## config.mk

```make
export PLATFORM = ihp-sg13g2
export DESIGN_NAME = branch_comparator_flat
export DESIGN_NICKNAME = d
export VERILOG_FILES = /design/src/rtl/datapath_pkg.sv /design/src/rtl/branch_comparator_if.sv /design/src/rtl/signed_cmp.sv /design/src/rtl/branch_comparator.sv /design/src/flat_wrapper.sv
export SDC_FILE = /design/constraint.sdc
export NUM_CORES = 1
export LEC_CHECK = 0
export ABC_CLOCK_PERIOD_IN_PS = 1500
export BUFFER_PORTS_ARGS = -buffer_cell sg13g2_buf_2
export CAP_MARGIN = 20
export CORE_AREA = 20 20 83 86
export DETAILED_ROUTE_END_ITERATION = 8
export DIE_AREA = 0 0 103 106
export SLEW_MARGIN = 10
export SYNTH_ARGS = -nofsm -noshare
export SYNTH_HDL_FRONTEND = slang
export SYNTH_SLANG_ARGS = --single-unit
```

## constraint.sdc

```tcl
create_clock -name clk -period 1.5 [get_ports clk]
set_input_delay 0.075 -clock clk [delete_from_list [all_inputs] [get_ports clk]]
set_output_delay 0.075 -clock clk [all_outputs]
set_load 0.005 [all_outputs]
```

## src/rtl/datapath_pkg.sv

```systemverilog
`default_nettype none
// ============================================================================
// datapath_pkg : branch control / result encodings shared by the datapath
// Revision     : 1.0
// ============================================================================
package datapath_pkg;

   localparam int WIDTH = 16;

   localparam logic [1:0] BR_NONE = 2'b00;
   localparam logic [1:0] BR_LT   = 2'b01;
   localparam logic [1:0] BR_EQ   = 2'b10;
   localparam logic [1:0] BR_GT   = 2'b11;

   localparam logic [1:0] BRES_NONE      = 2'b00;
   localparam logic [1:0] BRES_TAKEN     = 2'b01;
   localparam logic [1:0] BRES_NOT_TAKEN = 2'b10;

endpackage
`default_nettype wire

```

## src/rtl/branch_comparator_if.sv

```systemverilog
`default_nettype none
// ============================================================================
// branch_comparator_if : decode-side compare request and registered result
// Revision             : 1.0
// ============================================================================
interface branch_comparator_if
   import datapath_pkg::*;
#(
   parameter int WIDTH = datapath_pkg::WIDTH
);
   logic [1:0]       branch_control;
   logic [WIDTH-1:0] op1;
   logic [WIDTH-1:0] r15;
   logic             flush;
   logic [1:0]       branch;

   modport master (
      output branch_control, op1, r15, flush,
      input  branch
   );

   modport slave (
      input  branch_control, op1, r15, flush,
      output branch
   );
endinterface
`default_nettype wire

```

## src/rtl/signed_cmp.sv

```systemverilog
`default_nettype none
// ============================================================================
// signed_cmp : combinational two's-complement magnitude compare
// Revision   : 1.0
// ============================================================================
module signed_cmp #(
   parameter int WIDTH = 16
) (
   input  wire logic [WIDTH-1:0] a,
   input  wire logic [WIDTH-1:0] b,
   output logic                  lt,
   output logic                  eq,
   output logic                  gt
);
   assign lt = $signed(a) < $signed(b);
   assign eq = (a == b);
   assign gt = ~lt & ~eq;
endmodule
`default_nettype wire

```

## src/rtl/branch_comparator.sv

```systemverilog
`default_nettype none
// ============================================================================
// branch_comparator : resolves op1-vs-R15 branch condition, one-cycle result
// Revision          : 1.0
// ============================================================================
module branch_comparator
   import datapath_pkg::*;
#(
   parameter int WIDTH = datapath_pkg::WIDTH
) (
   input  wire logic          clk,
   input  wire logic          rst_n,
   branch_comparator_if.slave bus
);
   logic       lt;
   logic       eq;
   logic       gt;
   logic [1:0] branch_d;
   logic [1:0] branch_q;

   signed_cmp #(.WIDTH(WIDTH)) u_cmp (
      .a  (bus.op1),
      .b  (bus.r15),
      .lt (lt),
      .eq (eq),
      .gt (gt)
   );

   // Unknown control falls to the default arm so X never yields "taken".
   always_comb begin
      branch_d = BRES_NONE;
      if (!bus.flush) begin
         case (bus.branch_control)
            BR_LT:   branch_d = lt ? BRES_TAKEN : BRES_NOT_TAKEN;
            BR_EQ:   branch_d = eq ? BRES_TAKEN : BRES_NOT_TAKEN;
            BR_GT:   branch_d = gt ? BRES_TAKEN : BRES_NOT_TAKEN;
            default: branch_d = BRES_NONE;
         endcase
      end
   end

   always_ff @(posedge clk or negedge rst_n) begin
      if (!rst_n) begin
         branch_q <= BRES_NONE;
      end else begin
         branch_q <= branch_d;
      end
   end

   assign bus.branch = branch_q;
endmodule
`default_nettype wire

```

## src/flat_wrapper.sv

```systemverilog
// flat-port wrapper written by rule: the top's interface ports become plain ports
module branch_comparator_flat import datapath_pkg::*;
#(
   parameter int WIDTH = datapath_pkg::WIDTH
)
  (clk, rst_n, bus_branch_control, bus_op1, bus_r15, bus_flush, bus_branch);
  branch_comparator_if #(.WIDTH(WIDTH)) bus_i ();
  input  wire logic clk;
  input  wire logic rst_n;
  input wire logic [$bits(bus_i.branch_control)-1:0] bus_branch_control;
  input wire logic [$bits(bus_i.op1)-1:0] bus_op1;
  input wire logic [$bits(bus_i.r15)-1:0] bus_r15;
  input wire logic [$bits(bus_i.flush)-1:0] bus_flush;
  output wire logic [$bits(bus_i.branch)-1:0] bus_branch;
  assign bus_i.branch_control = bus_branch_control;
  assign bus_i.op1 = bus_op1;
  assign bus_i.r15 = bus_r15;
  assign bus_i.flush = bus_flush;
  assign bus_branch = bus_i.branch;
  branch_comparator #(.WIDTH(WIDTH)) u_core (.clk(clk), .rst_n(rst_n), .bus(bus_i));
endmodule
```

# Word level (Yosys, flattened, before mapping)
# Index checks and enable logic that the tools add are counted.
# totals
regBits	2
inputBits	37
out_inout_bits	2
word_cells	14
# classes
magnitude_cmp	1
eq_ne	4
n_mux	5
bitwise_logic	3
# ops
op	count
$eq 16x16->1	1
$lt 16x16->1	1
$mux 2	4
$pmux 2 s3	1
$eq 2x2->1 const B	2
$eq 2x1->1 const B	1
$not 1->1	2
$and 1x1->1	1

# Longest topological paths before layout
# Gate-level depths: netlist of the first run.
# depth
word_depth	6
ltp_mapped	7
depth_no_buf	7

# Modules after synthesis
# A second synthesis of the first run with hierarchy kept.
# unflattened
cells_unflattened	74
hier_area_um2	834.6
# modules_own_cells
mod	instances	cells_each	area_per_inst_um2	seq_area_each_um2
signed_cmp	1	65	651.3	0.0
branch_comparator	1	9	183.3	98.0

# Worst setup path after synthesis of the first run
# OpenSTA, ideal clock, no wires.
# synth_timing
path_kind	input to register
start	input bus_r15[8]
end	register u_core.branch_q[1] (netlist: u_core.bus.branch[1])
setup_ns	0.121
t_arrival_ns	1.052
required_ns	1.379
path_slack_ns	0.327
path_stages	7
path_buffers	0
cell_sequence	xnor2_1 > nand4_1 > nor4_2 > a221oi_1 > a221oi_1 > and4_1 > nor4_2
# synth_via
elab_chain_len	6
word_cells_on_any_way	10
classes_between	order compare: 1; eq/ne: 1; mux: 5; bitwise: 3
# synth_lines
item	line	rtl
start, declared	flat_wrapper.sv:12	input wire logic [$bits(bus_i.r15)-1:0] bus_r15;
$lt 16x16->1 / $eq 16x16->1 (equally long branches)	signed_cmp.sv:15, signed_cmp.sv:16	
$not 1->1	signed_cmp.sv:17	assign gt = ~lt & ~eq;
$and 1x1->1	signed_cmp.sv:17	
$mux 2	branch_comparator.sv:36	BR_GT: branch_d = gt ? BRES_TAKEN : BRES_NOT_TAKEN;
$pmux 2 s3 (*)	branch_comparator.sv:33	case (bus.branch_control)
$mux 2 (*)	branch_comparator.sv:32	if (!bus.flush) begin
net u_core.branch_d[1]	branch_comparator.sv:18	logic [1:0] branch_d;
end signal, assigned	branch_comparator.sv:46	branch_q <= branch_d;
end, declared	branch_comparator.sv:19	logic [1:0] branch_q;
# The timed path passes the listed nets; every way through them passes the cells marked *.

# Final worst setup path of the first run
# Ends and elaborated chain as after synthesis.

==> impl_metrics.prom, run 1 <==
# TYPE chip_impl_metric gauge
chip_impl_metric{name="metal4_wirelength",unit="um"} 23
chip_impl_metric{name="cts-root-to-sink-buffers",unit=""} 2
chip_impl_metric{name="post-layout-total-power",unit="mW"} 0.251
chip_impl_info{name="synth_top_cells_by_count",value="sg13g2_nand2b_1 (13), sg13g2_nor2b_1 (13), sg13g2_inv_1 (7), sg13g2_o21ai_1 (7)"} 1
chip_impl_metric{name="max_freq",unit="MHz"} 786
chip_impl_metric{name="synth_sequential_area_ratio",unit=""} 0.110
chip_impl_metric{name="clock-sinks",unit=""} 2
chip_impl_metric{name="fillers",unit=""} 279
chip_impl_metric{name="metal3WireLength",unit="mm"} 1.20
chip_impl_metric{name="worst_max_slew_pin_slew",unit="ns"} 0.265
chip_impl_info{name="synthDominantAreaCellType",value="sg13g2_nand2b_1"} 1
chip_impl_metric{name="ys_seq_elements",unit=""} 2
chip_impl_metric{name="insertedDiodeCount",unit=""} 0
chip_impl_info{name="post_synth_main_area_contributors",value="sg13g2_nand2b_1 (13%), sg13g2_nor2b_1 (13%), sg13g2_dfrbpq_1 (11%)"} 1
chip_impl_metric{name="total_global_route_track_usage",unit=""} 0.0356
chip_impl_metric{name="post_drt_wl_per_cell",unit="um"} 22.8
chip_impl_metric{name="clock_tree.htree_level_count",unit=""} 1
chip_impl_metric{name="fin_crit",unit="ns"} 1.27
chip_impl_metric{name="setup_total_negative_slack",unit="ns"} 0
chip_impl_metric{name="totalWireLength",unit="mm"} 2.76
chip_impl_metric{name="cts-buffers-inserted",unit=""} 3
chip_impl_metric{name="port_buffers",unit=""} 38
chip_impl_metric{name="layout-drive-gt1-share",unit=""} 0.364
chip_impl_metric{name="route.vias.total",unit=""} 666
chip_impl_metric{name="cts_repair_resize_count",unit=""} 0
chip_impl_metric{name="fp.dieArea",unit="um2"} 10900
chip_impl_metric{name="post_cts_hold_fix_bufs",unit=""} 0
chip_impl_metric{name="cap_violations",unit=""} 0
chip_impl_metric{name="leakagePower",unit="nW"} 159
chip_impl_metric{name="detail_route.wirelength.metal2",unit="mm"} 1.54
chip_impl_metric{name="antenna_violating_nets_post_route",unit=""} 0
chip_impl_metric{name="die_y",unit="um"} 106
chip_impl_metric{name="coreArea",unit="um2"} 3770
chip_impl_metric{name="relSlewSlack",unit=""} 0.894
chip_impl_metric{name="synth_area",unit="um2"} 894
chip_impl_metric{name="drt-vias-per-instance",unit=""} 5.50
chip_impl_metric{name="floorplan.rows",unit=""} 16
chip_impl_info{name="worst_setup_path_end_kind",value="register"} 1
chip_impl_metric{name="largest_register_ff_count",unit=""} 2
chip_impl_info{name="worstSetupEndpoint",value="u_core.bus.branch[1]$_DFF_PN0_"} 1
chip_impl_metric{name="placed_cell_area",unit="um2"} 1240
chip_impl_metric{name="yosys_warns",unit=""} 1
chip_impl_metric{name="fanout_violations",unit=""} 0
chip_impl_metric{name="dp.final_hpwl",unit="mm"} 2.49
chip_impl_metric{name="num_tap_cells",unit=""} 0
chip_impl_metric{name="hold_violations",unit=""} 0
chip_impl_metric{name="synth_top_area_frac",unit=""} 0.132
chip_impl_info{name="hold_path.class",value="in -> reg"} 1
chip_impl_metric{name="timing.final.crit_share",unit=""} 0.848
chip_impl_info{name="ctsRootBufferMaster",value="sg13g2_buf_2"} 1
chip_impl_metric{name="drt_drc_violations_left",unit=""} 0
chip_impl_metric{name="iteration_0_drc_count_of_the_detailed_router",unit=""} 23
chip_impl_metric{name="nets",unit=""} 160
chip_impl_info{name="tritoncts",value="done"} 1
chip_impl_info{name="kind_of_start_point_of_the_critical_path",value="primary input"} 1
chip_impl_metric{name="clk_transition_reported_paths",unit="ns"} 0.02
chip_impl_metric{name="replace_congestion",unit=""} 0.570
chip_impl_metric{name="ys_types",unit=""} 22
chip_impl_metric{name="initial_core_util",unit=""} 0.237
chip_impl_metric{name="crit_arrival",unit="ns"} 1.27
chip_impl_metric{name="global_route_wire_length_before_repair",unit="mm"} 4.21
chip_impl_metric{name="worst_ep_required_time",unit="ns"} 1.49
chip_impl_metric{name="final_cell_area",unit="um2"} 1270
chip_impl_metric{name="report.final.setup_viol",unit=""} 0
chip_impl_metric{name="critical_path.max_fanout",unit=""} 4
chip_impl_metric{name="globalRoute.totalOverflow",unit=""} 0
chip_impl_metric{name="timing.final.max_slew_violations",unit=""} 0
chip_impl_metric{name="largest_net_degree_at_the_start_of_global_routing",unit=""} 6
chip_impl_metric{name="power_per_cell_area",unit="nW/um2"} 198
chip_impl_metric{name="grt_antenna_before_repair",unit=""} 0
chip_impl_metric{name="number_of_nets_produced_by_synthesis",unit=""} 117
chip_impl_info{name="top_ff_cell_synth",value="sg13g2_dfrbpq_1"} 1
chip_impl_info{name="grt_setup_unrepaired",value="no"} 1
chip_impl_metric{name="first_pass_iters",unit=""} 4
chip_impl_metric{name="vdd.ir_drop.worst",unit="V"} 0.000533
chip_impl_metric{name="netlist_instances",unit=""} 80
chip_impl_metric{name="post-cts-setup-buffers",unit=""} 0
chip_impl_metric{name="vias_in_the_first_global_route",unit=""} 679
chip_impl_info{name="critical_path_class",value="in -> reg"} 1
chip_impl_metric{name="layout.core_utilization",unit=""} 0.336
chip_impl_metric{name="postSynthAreaPerCell",unit="um2"} 11.2
chip_impl_metric{name="die_w",unit="um"} 103
chip_impl_info{name="outcome",value="finished, final reports clean"} 1
chip_impl_info{name="crit_start",value="bus_r15[8]"} 1
chip_impl_metric{name="num_io_pins",unit=""} 39
chip_impl_metric{name="syn2layout_area_growth",unit="%"} 41.6
==> stage by stage <==
step                std cells  hold slack, ns  setup WS [ns]
floorplan                  80           0.133          0.327
global placement          118           0.227          0.183
detailed placement        118           0.233         0.0894
CTS                       121          0.0943          0.224
global route              121          0.0963         0.0692
finish                    121          0.0985          0.227
==> worst min path at each step <==
| stage | to | slack (ns) | cells after the start | startpoint |
|---|---|---|---|---|
| floorplan | u_core.bus.branch[1]$_DFF_PN0_ | 0.13 | 1 | bus_flush |
| global placement | u_core.bus.branch[1]$_DFF_PN0_ | 0.23 | 2 | bus_flush |
| detailed placement | u_core.bus.branch[1]$_DFF_PN0_ | 0.23 | 2 | bus_flush |
| CTS | u_core.bus.branch[1]$_DFF_PN0_ | 0.09 | 2 | bus_flush |
| global route | u_core.bus.branch[1]$_DFF_PN0_ | 0.1 | 2 | bus_flush |
| finish | u_core.bus.branch[1]$_DFF_PN0_ | 0.1 | 2 | bus_flush |
==> worst max-delay path: stages <==
cell,delay [ns]
sg13g2_buf_2,0.06
sg13g2_xnor2_1,0.09
sg13g2_nand4_1,0.17
sg13g2_nor4_2,0.18
sg13g2_a221oi_1,0.14
sg13g2_a221oi_1,0.27
sg13g2_a21oi_1,0.15
sg13g2_nor4_2,0.13
==> power breakdown <==
group,switching (mW),internal [mW]
Clock,0.0192,0.0387
Combinational,0.0522,0.0624
Sequential,0.000631,0.0775
==> cells in the final DEF, fill, tap and decap left out <==
cell and n:
sg13g2_a21oi_1 3, sg13g2_nand4_1 3, sg13g2_inv_1 7, sg13g2_o21ai_1 7, sg13g2_nand2b_2 1, sg13g2_nor3_1 1, sg13g2_and3_1 1, sg13g2_buf_2 41
sg13g2_a22oi_1 1, sg13g2_and2_1 1, sg13g2_nor2b_1 13, sg13g2_and4_1 2, sg13g2_nand3_1 3, sg13g2_xor2_1 1, sg13g2_a221oi_1 5, sg13g2_nand2b_1 13
sg13g2_dfrbpq_1 2, sg13g2_nor4_2 2, sg13g2_a21o_1 2, sg13g2_nand2_1 2, sg13g2_nor4_1 2, sg13g2_xnor2_1 5, sg13g2_nor2_1 3
==> cells by family after synthesis <==
logic type             share of synthesized area
XOR/XNOR                                  0.0974
AND/OR/NAND/NOR                            0.527
AO/OA/AOI/OAI                              0.223
flip-flops                                 0.110
buffers and inverters                     0.0426
==> final cells by class <==
cell class | count | area, um2 | area share
timing repair buffer | 38 | 345 | 0.272
sequential | 2 | 98.0 | 0.0774
multi-input combinational | 71 | 758 | 0.599
inverter | 7 | 38.1 | 0.0301
clock buffer | 3 | 27.2 | 0.0215
==> metal layers <==
metal   vias up  GRT usage  share of wire
Metal4        0          0         0.0083
Metal2      287     0.0975           0.56
Metal3       10     0.0520           0.43
Metal5        -          0              0
Metal1      369          -              -
Power figures use the tool's default switching activity.
==> run 2: changes to the inputs <==
--- a/config.mk
+++ b/config.mk
@@ -5,7 +5,8 @@
 export SDC_FILE = /design/constraint.sdc
 export NUM_CORES = 1
 export LEC_CHECK = 0
-export ABC_CLOCK_PERIOD_IN_PS = 1500
+export ABC_AREA = 1
+export ABC_CLOCK_PERIOD_IN_PS = 1100
 export BUFFER_PORTS_ARGS = -buffer_cell sg13g2_buf_2
 export CAP_MARGIN = 20
 export CORE_AREA = 20 20 83 86
==> constraint.sdc (replaced) <==
create_clock -name clk -period 1.1 [get_ports clk]
set_input_delay 0.055 -clock clk [delete_from_list [all_inputs] [get_ports clk]]
set_output_delay 0.055 -clock clk [all_outputs]
set_load 0.005 [all_outputs]
==> run 2 against run 1 <==
Compared with the run above: sequential cell count did not move; largest cell class unchanged; highest routed layer unchanged; die area stayed put; largest power group unchanged; non-clock buffer count increased by 3.
==> impl_metrics.prom, run 2 <==
# TYPE chip_impl_metric gauge
chip_impl_metric{name="comb_power_share",unit=""} 0.507
chip_impl_metric{name="fillers",unit=""} 267
chip_impl_info{name="worst_setup_path_end_kind",value="register"} 1
chip_impl_metric{name="number_of_nets_produced_by_synthesis",unit=""} 149
chip_impl_metric{name="totalWireLength",unit="mm"} 2.98
chip_impl_metric{name="hold_ws",unit="ns"} 0.0428
chip_impl_metric{name="route.vias.total",unit=""} 739
chip_impl_metric{name="metal4_wirelength",unit="um"} 13
chip_impl_metric{name="syn2layout_area_growth",unit="%"} 48.2
chip_impl_metric{name="setup_total_negative_slack",unit="ns"} 0
chip_impl_metric{name="die_w",unit="um"} 103
chip_impl_info{name="layout_common_cells",value="sg13g2_buf_2 (36), sg13g2_nand2_2 (20), sg13g2_nor2_1 (15)"} 1
chip_impl_metric{name="globalRoute.totalOverflow",unit=""} 0
chip_impl_metric{name="nets",unit=""} 195
chip_impl_metric{name="power.share.clock",unit=""} 0.211
chip_impl_info{name="whs_endpoint",value="u_core.bus.branch[1]$_DFF_PN0_"} 1
chip_impl_metric{name="relSlewSlack",unit=""} 0.934
chip_impl_metric{name="cap_violations",unit=""} 0
chip_impl_info{name="synthDominantAreaCellType",value="sg13g2_nand2_2"} 1
chip_impl_info{name="post-synth-top-count-cell",value="sg13g2_nand2_1"} 1
chip_impl_metric{name="clock_tree.htree_level_count",unit=""} 1
chip_impl_metric{name="hold_violations",unit=""} 0
chip_impl_metric{name="metal3WireLength",unit="mm"} 1.15
chip_impl_metric{name="yosys_warns",unit=""} 1
chip_impl_metric{name="max_freq",unit="MHz"} 1040
chip_impl_info{name="holdCritStartpoint",value="bus_flush"} 1
chip_impl_metric{name="fp.dieArea",unit="um2"} 10900
chip_impl_info{name="outcome",value="finished, final reports clean"} 1
chip_impl_info{name="tritoncts",value="done"} 1
chip_impl_metric{name="largest_net_degree_at_the_start_of_global_routing",unit=""} 5
chip_impl_metric{name="drt_drc_violations_left",unit=""} 0
chip_impl_metric{name="power.internal",unit="mW"} 0.254
chip_impl_metric{name="timing.final.max_slew_violations",unit=""} 0
chip_impl_metric{name="layout-drive-gt1-share",unit=""} 0.538
chip_impl_metric{name="fin_ws",unit="ns"} 0.138
chip_impl_metric{name="drt-vias-per-instance",unit=""} 4.74
chip_impl_info{name="kind_of_start_point_of_the_critical_path",value="primary input"} 1
chip_impl_metric{name="clock-sinks",unit=""} 2
chip_impl_metric{name="placement.setup.worst_slack",unit="ns"} 0.0150
chip_impl_metric{name="synth_sequential_area_ratio",unit=""} 0.0933
chip_impl_metric{name="p_sw",unit="mW"} 0.119
chip_impl_metric{name="vdd.ir_drop.worst",unit="V"} 0.00109
chip_impl_metric{name="die_y",unit="um"} 106
chip_impl_metric{name="timing.final.crit_share",unit=""} 0.875
chip_impl_metric{name="antenna_violating_nets_post_route",unit=""} 0
chip_impl_metric{name="total_global_route_track_usage",unit=""} 0.0376
chip_impl_metric{name="detail_route.wirelength.metal2",unit="mm"} 1.81
chip_impl_metric{name="multi_input_comb_area",unit="um2"} 826
chip_impl_metric{name="port_buffers",unit=""} 38
chip_impl_metric{name="replace_congestion",unit=""} 0.567
chip_impl_metric{name="num_io_pins",unit=""} 39
chip_impl_metric{name="synth_top_area_frac",unit=""} 0.155
chip_impl_metric{name="ys_seq_elements",unit=""} 2
chip_impl_info{name="ctsRootBufferMaster",value="sg13g2_buf_2"} 1
chip_impl_metric{name="netSwitchingFraction",unit=""} 0.320
chip_impl_metric{name="cts-buffers-inserted",unit=""} 3
chip_impl_info{name="synth_top_cells_by_count",value="sg13g2_nand2_1 (19), sg13g2_inv_1 (18), sg13g2_nor2_1 (18), sg13g2_nand2_2 (15)"} 1
chip_impl_metric{name="post_drt_wl_per_cell",unit="um"} 19.1
chip_impl_metric{name="fanout_violations",unit=""} 0
chip_impl_metric{name="num_tap_cells",unit=""} 0
chip_impl_metric{name="postSynthAreaPerCell",unit="um2"} 9.38
chip_impl_metric{name="initial_core_util",unit=""} 0.278
chip_impl_metric{name="worst_max_slew_pin_slew",unit="ns"} 0.166
chip_impl_metric{name="critical_path.max_fanout",unit=""} 2
chip_impl_metric{name="dp.final_hpwl",unit="mm"} 2.57
chip_impl_info{name="post_synth_main_area_contributors",value="sg13g2_nand2_2 (16%), sg13g2_nand2_1 (13%), sg13g2_nor2_1 (12%)"} 1
chip_impl_info{name="mostFrequentLayoutCell",value="sg13g2_buf_2"} 1
chip_impl_metric{name="insertedDiodeCount",unit=""} 0
chip_impl_metric{name="vias_in_the_first_global_route",unit=""} 750
chip_impl_metric{name="crit_arrival",unit="ns"} 0.97
chip_impl_info{name="critical_path_class",value="in -> reg"} 1
chip_impl_metric{name="layout.core_utilization",unit=""} 0.413
chip_impl_metric{name="fin_crit",unit="ns"} 0.962
chip_impl_metric{name="first_pass_iters",unit=""} 4
chip_impl_metric{name="grt_antenna_before_repair",unit=""} 0
chip_impl_metric{name="ff_latch_area",unit="um2"} 98.0
chip_impl_metric{name="cts-root-to-sink-buffers",unit=""} 2
chip_impl_metric{name="seqPwrFrac",unit=""} 0.282
chip_impl_metric{name="netlist_instances",unit=""} 112
chip_impl_metric{name="coreArea",unit="um2"} 3770
chip_impl_info{name="hold_path.class",value="in -> reg"} 1
chip_impl_metric{name="global_route_wire_length_before_repair",unit="mm"} 4.49
chip_impl_metric{name="synth_area",unit="um2"} 1050
chip_impl_metric{name="worst_ep_required_time",unit="ns"} 1.11
chip_impl_metric{name="largest_register_ff_count",unit=""} 2
chip_impl_metric{name="cell_depth_of_the_worst_min_delay_path",unit=""} 2
chip_impl_metric{name="floorplan.rows",unit=""} 16
chip_impl_metric{name="leakagePower",unit="nW"} 145
chip_impl_metric{name="clk_transition_reported_paths",unit="ns"} 0.02
chip_impl_metric{name="ys_types",unit=""} 21
chip_impl_info{name="top_ff_cell_synth",value="sg13g2_dfrbpq_1"} 1
chip_impl_metric{name="post-layout-total-power",unit="mW"} 0.373
chip_impl_metric{name="iteration_0_drc_count_of_the_detailed_router",unit=""} 21
chip_impl_metric{name="power_per_cell_area",unit="nW/um2"} 240
chip_impl_metric{name="report.final.setup_viol",unit=""} 0
-- run 2: cell types whose count changed in the layout (fill, tap and decap cells not counted), moves of 5 or more --
cell | before | now
sg13g2_nor2b_1 | 13 | 4
sg13g2_nor2_2 | 0 | 8
sg13g2_nor2_1 | 3 | 15
sg13g2_nand2b_1 | 13 | 3
sg13g2_nand2_2 | 0 | 20
sg13g2_xnor2_1 | 5 | 0
sg13g2_inv_2 | 0 | 8
sg13g2_nand2_1 | 2 | 14
sg13g2_buf_8 | 0 | 5
sg13g2_inv_1 | 7 | 14
sg13g2_o21ai_1 | 7 | 2
sg13g2_buf_2 | 41 | 36
-- run 2: repair_timing --
action	4_1_cts	5_1_grt
setup buffers	0	1
hold buffers	0	0
resized for setup	0	19
setup endpoints to repair	0	1
-- run 2: through the flow --
step	instances	area, um2
2_1_floorplan	112	1050
3_3_place_gp	152	1410
3_5_place_dp	152	1410
4_1_cts	155	1440
5_1_grt	156	1560
6_report	156	1560
-- run 2: layer usage --
metal / vias to the layer above / share of wire / global-route usage
Metal4: 0 / 0.0044 / 0
Metal1: 430 / - / -
Metal3: 8 / 0.39 / 0.0523
Metal2: 301 / 0.61 / 0.106
Metal5: - / 0 / 0
-- run 2: logic make-up (layout without fill, tap and decap cells) --
family,count (synthesis),after routing,synth area share
buf+inv,25,69,0.149
flops,2,2,0.0933
compound gates,9,9,0.0880
simple gates,76,76,0.670
-- run 2: worst max-delay path, stage by stage --
cell,delay [ns]
sg13g2_buf_8,0.06
sg13g2_inv_4,0.02
sg13g2_nand2_2,0.04
sg13g2_inv_2,0.03
sg13g2_nor2_2,0.06
sg13g2_nand2_2,0.05
sg13g2_nor2_2,0.05
sg13g2_nor2_1,0.03
sg13g2_nand2_1,0.04
sg13g2_nand2_2,0.05
sg13g2_nand2_2,0.04
sg13g2_nand2_2,0.04
sg13g2_nand2_2,0.03
sg13g2_nand2_2,0.05
sg13g2_nand2_2,0.04
sg13g2_nand3_1,0.09
sg13g2_buf_1,0.09
sg13g2_nand2b_1,0.04
sg13g2_a21oi_1,0.05
-- run 2: power groups by stage --
stage	registers [mW]	clock network, mW	logic [mW]
floorplan	0.106	0	0.0922
global placement	0.106	0	0.159
detailed placement	0.106	0	0.166
CTS	0.105	0.0792	0.166
global route	0.105	0.0862	0.210
finish	0.105	0.0786	0.189
-- run 2: worst max path at each step --
| stage | startpoint | cells after the start | slack [ns] | endpoint |
|---|---|---|---|---|
| after floorplan | bus_r15[9] | 9 | 0.17 | u_core.bus.branch[0]$_DFF_PN0_ |
| after global placement | bus_r15[4] | 19 | 0.03 | u_core.bus.branch[0]$_DFF_PN0_ |
| after detailed placement | bus_r15[4] | 19 | 0.02 | u_core.bus.branch[0]$_DFF_PN0_ |
| after CTS | bus_r15[4] | 19 | 0.14 | u_core.bus.branch[0]$_DFF_PN0_ |
| after global routing | bus_r15[4] | 18 | -0.009 | u_core.bus.branch[1]$_DFF_PN0_ |
| final | bus_r15[4] | 19 | 0.14 | u_core.bus.branch[1]$_DFF_PN0_ |
-- run 2: area by class of cell --
type | count | share of cell area
clock buffer | 3 | 0.0175
sequential | 2 | 0.0629
timing repair buffer | 41 | 0.282
multi-input combinational | 85 | 0.530
inverter | 25 | 0.107
==> run 3: changes to the inputs <==
--- a/config.mk
+++ b/config.mk
@@ -12,6 +12,8 @@
 export CORE_AREA = 20 20 83 86
 export DETAILED_ROUTE_END_ITERATION = 8
 export DIE_AREA = 0 0 103 106
+export MAX_ROUTING_LAYER = Metal4
+export SETUP_SLACK_MARGIN = 0.3
 export SLEW_MARGIN = 10
 export SYNTH_ARGS = -nofsm -noshare
 export SYNTH_HDL_FRONTEND = slang
==> run 3 against run 2 <==
Compared with the run above: worst setup slack worse by 0.0023 ns; sequential power barely moved; die area stayed put; sequential cell count unchanged; critical path type unchanged; highest routed layer unchanged.
==> impl_metrics.prom, run 3 (synthesized netlist as in run 2, its figures left out) <==
# TYPE chip_impl_metric gauge
chip_impl_metric{name="layout-drive-gt1-share",unit=""} 0.588
chip_impl_metric{name="drt-vias-per-instance",unit=""} 4.43
chip_impl_metric{name="cts-root-to-sink-buffers",unit=""} 2
chip_impl_metric{name="clock-sinks",unit=""} 2
chip_impl_metric{name="fin_ws",unit="ns"} 0.135
chip_impl_metric{name="placed_cell_area",unit="um2"} 1410
chip_impl_metric{name="total_global_route_track_usage",unit=""} 0.0539
chip_impl_metric{name="syn2layout_area_growth",unit="%"} 64.4
chip_impl_metric{name="timing.final.crit_share",unit=""} 0.877
chip_impl_metric{name="relSlewSlack",unit=""} 0.931
chip_impl_metric{name="crit_arrival",unit="ns"} 0.98
chip_impl_metric{name="fanout_violations",unit=""} 0
chip_impl_info{name="layout_common_cells",value="sg13g2_buf_2 (32), sg13g2_nand2_2 (22), sg13g2_nor2_2 (13)"} 1
chip_impl_metric{name="totalWireLength",unit="mm"} 2.92
chip_impl_metric{name="hold_ws",unit="ns"} 0.0436
chip_impl_metric{name="report.final.setup_viol",unit=""} 0
chip_impl_metric{name="grt_antenna_before_repair",unit=""} 0
chip_impl_metric{name="num_tap_cells",unit=""} 0
chip_impl_metric{name="hold_violations",unit=""} 0
chip_impl_metric{name="max_freq",unit="MHz"} 1040
chip_impl_metric{name="worst_max_slew_pin_slew",unit="ns"} 0.173
chip_impl_info{name="outcome",value="finished, final reports clean"} 1
chip_impl_metric{name="vdd.ir_drop.worst",unit="V"} 0.00172
chip_impl_info{name="ctsRootBufferMaster",value="sg13g2_buf_2"} 1
chip_impl_metric{name="fillers",unit=""} 252
chip_impl_metric{name="leakagePower",unit="nW"} 139
chip_impl_metric{name="cap_violations",unit=""} 0
chip_impl_metric{name="antenna_violating_nets_post_route",unit=""} 0
chip_impl_metric{name="fin_crit",unit="ns"} 0.965
chip_impl_metric{name="drt_drc_violations_left",unit=""} 0
chip_impl_metric{name="largest_register_ff_count",unit=""} 2
chip_impl_metric{name="num_io_pins",unit=""} 39
chip_impl_metric{name="insertedDiodeCount",unit=""} 0
chip_impl_metric{name="globalRoute.totalOverflow",unit=""} 0
chip_impl_metric{name="global_route_wire_length_before_repair",unit="mm"} 4.56
chip_impl_metric{name="post_cts_hold_fix_bufs",unit=""} 0
chip_impl_metric{name="power_per_cell_area",unit="nW/um2"} 231
chip_impl_metric{name="first_pass_iters",unit=""} 4
chip_impl_info{name="tritoncts",value="done"} 1
chip_impl_metric{name="dp.final_hpwl",unit="mm"} 2.50
chip_impl_metric{name="placement.setup.worst_slack",unit="ns"} -0.00162
chip_impl_metric{name="post_drt_wl_per_cell",unit="um"} 18.3
chip_impl_metric{name="route.vias.total",unit=""} 708
chip_impl_metric{name="vias_in_the_first_global_route",unit=""} 770
chip_impl_metric{name="layout.core_utilization",unit=""} 0.458
chip_impl_metric{name="timing.final.max_slew_violations",unit=""} 0
chip_impl_metric{name="initial_core_util",unit=""} 0.278
chip_impl_metric{name="clock_tree.htree_level_count",unit=""} 1
chip_impl_metric{name="nets",unit=""} 199
chip_impl_metric{name="largest_net_degree_at_the_start_of_global_routing",unit=""} 5
chip_impl_metric{name="replace_congestion",unit=""} 0.702
chip_impl_metric{name="iteration_0_drc_count_of_the_detailed_router",unit=""} 40
chip_impl_metric{name="coreArea",unit="um2"} 3770
chip_impl_metric{name="die_w",unit="um"} 103
chip_impl_metric{name="critical_path.max_fanout",unit=""} 3
chip_impl_info{name="worst_setup_path_end_kind",value="register"} 1
chip_impl_info{name="grt_setup_unrepaired",value="yes"} 1
chip_impl_metric{name="post-layout-total-power",unit="mW"} 0.400
chip_impl_info{name="critical_path_class",value="in -> reg"} 1
chip_impl_metric{name="worst_ep_required_time",unit="ns"} 1.11
chip_impl_metric{name="final_cell_area",unit="um2"} 1730
chip_impl_metric{name="port_buffers",unit=""} 38
chip_impl_metric{name="cts-buffers-inserted",unit=""} 3
chip_impl_metric{name="fp.dieArea",unit="um2"} 10900
chip_impl_metric{name="clk_transition_reported_paths",unit="ns"} 0.02
chip_impl_info{name="hold_path.class",value="in -> reg"} 1
chip_impl_info{name="kind_of_start_point_of_the_critical_path",value="primary input"} 1
chip_impl_info{name="mostFrequentLayoutCell",value="sg13g2_buf_2"} 1
chip_impl_metric{name="die_y",unit="um"} 106
chip_impl_metric{name="floorplan.rows",unit=""} 16
-- run 3: changes by cell type in the layout (fill, tap and decap cells not counted), sizes merged --
cell / delta
buf: +4
-- run 3: final cells by class --
type	instances	area [um2]	share of cell area
multi-input combinational	85	855	0.495
timing repair buffer	45	570	0.330
clock buffer	3	27.2	0.0158
sequential	2	98.0	0.0567
inverter	25	178	0.103
-- run 3: worst paths after layout --
check                                                  to  startpoint  cells after the start
min in group asynchronous  u_core.bus.branch[0]$_DFF_PN0_       rst_n                      1
worst max-delay path       u_core.bus.branch[0]$_DFF_PN0_  bus_op1[3]                     13
max in group asynchronous  u_core.bus.branch[1]$_DFF_PN0_       rst_n                      1
worst min-delay path       u_core.bus.branch[0]$_DFF_PN0_   bus_flush                      2
-- run 3: where the power goes --
part | total [mW] | switching, mW | internal [mW]
Combinational | 0.216 | 0.0972 | 0.119
Sequential | 0.105 | 0.000604 | 0.105
Clock | 0.0788 | 0.0258 | 0.0528
-- run 3: layer usage --
layer   wire [um]  track usage  up-vias
Metal1          -            -      439
Metal2       1800        0.112      263
Metal3       1110       0.0510        6
Metal4         13            0        0
Metal5          0            -        -
-- run 3: repair_timing --
item	4_1_cts	5_1_grt
resized for setup	22	13
pin swaps	7	12
setup endpoints to repair	2	2
setup buffers	3	2
-- run 3: stage by stage --
step / std cells / TNS (ns)
4_1_cts: 158 / 0
3_5_place_dp: 152 / -0.00162
3_3_place_gp: 152 / 0
6_report: 160 / 0
5_1_grt: 160 / 0
2_1_floorplan: 112 / 0
-- run 3: critical path, cell delays in order --
cell,delay [ns]
sg13g2_buf_2,0.07
sg13g2_inv_2,0.03
sg13g2_nand2_2,0.04
sg13g2_nand2_2,0.05
sg13g2_nor2_2,0.07
sg13g2_buf_1,0.08
sg13g2_buf_1,0.07
sg13g2_nand4_1,0.12
sg13g2_nand2b_2,0.15
sg13g2_nand3b_1,0.11
sg13g2_nand2_1,0.05
sg13g2_nor2_1,0.04
sg13g2_nor2_1,0.05
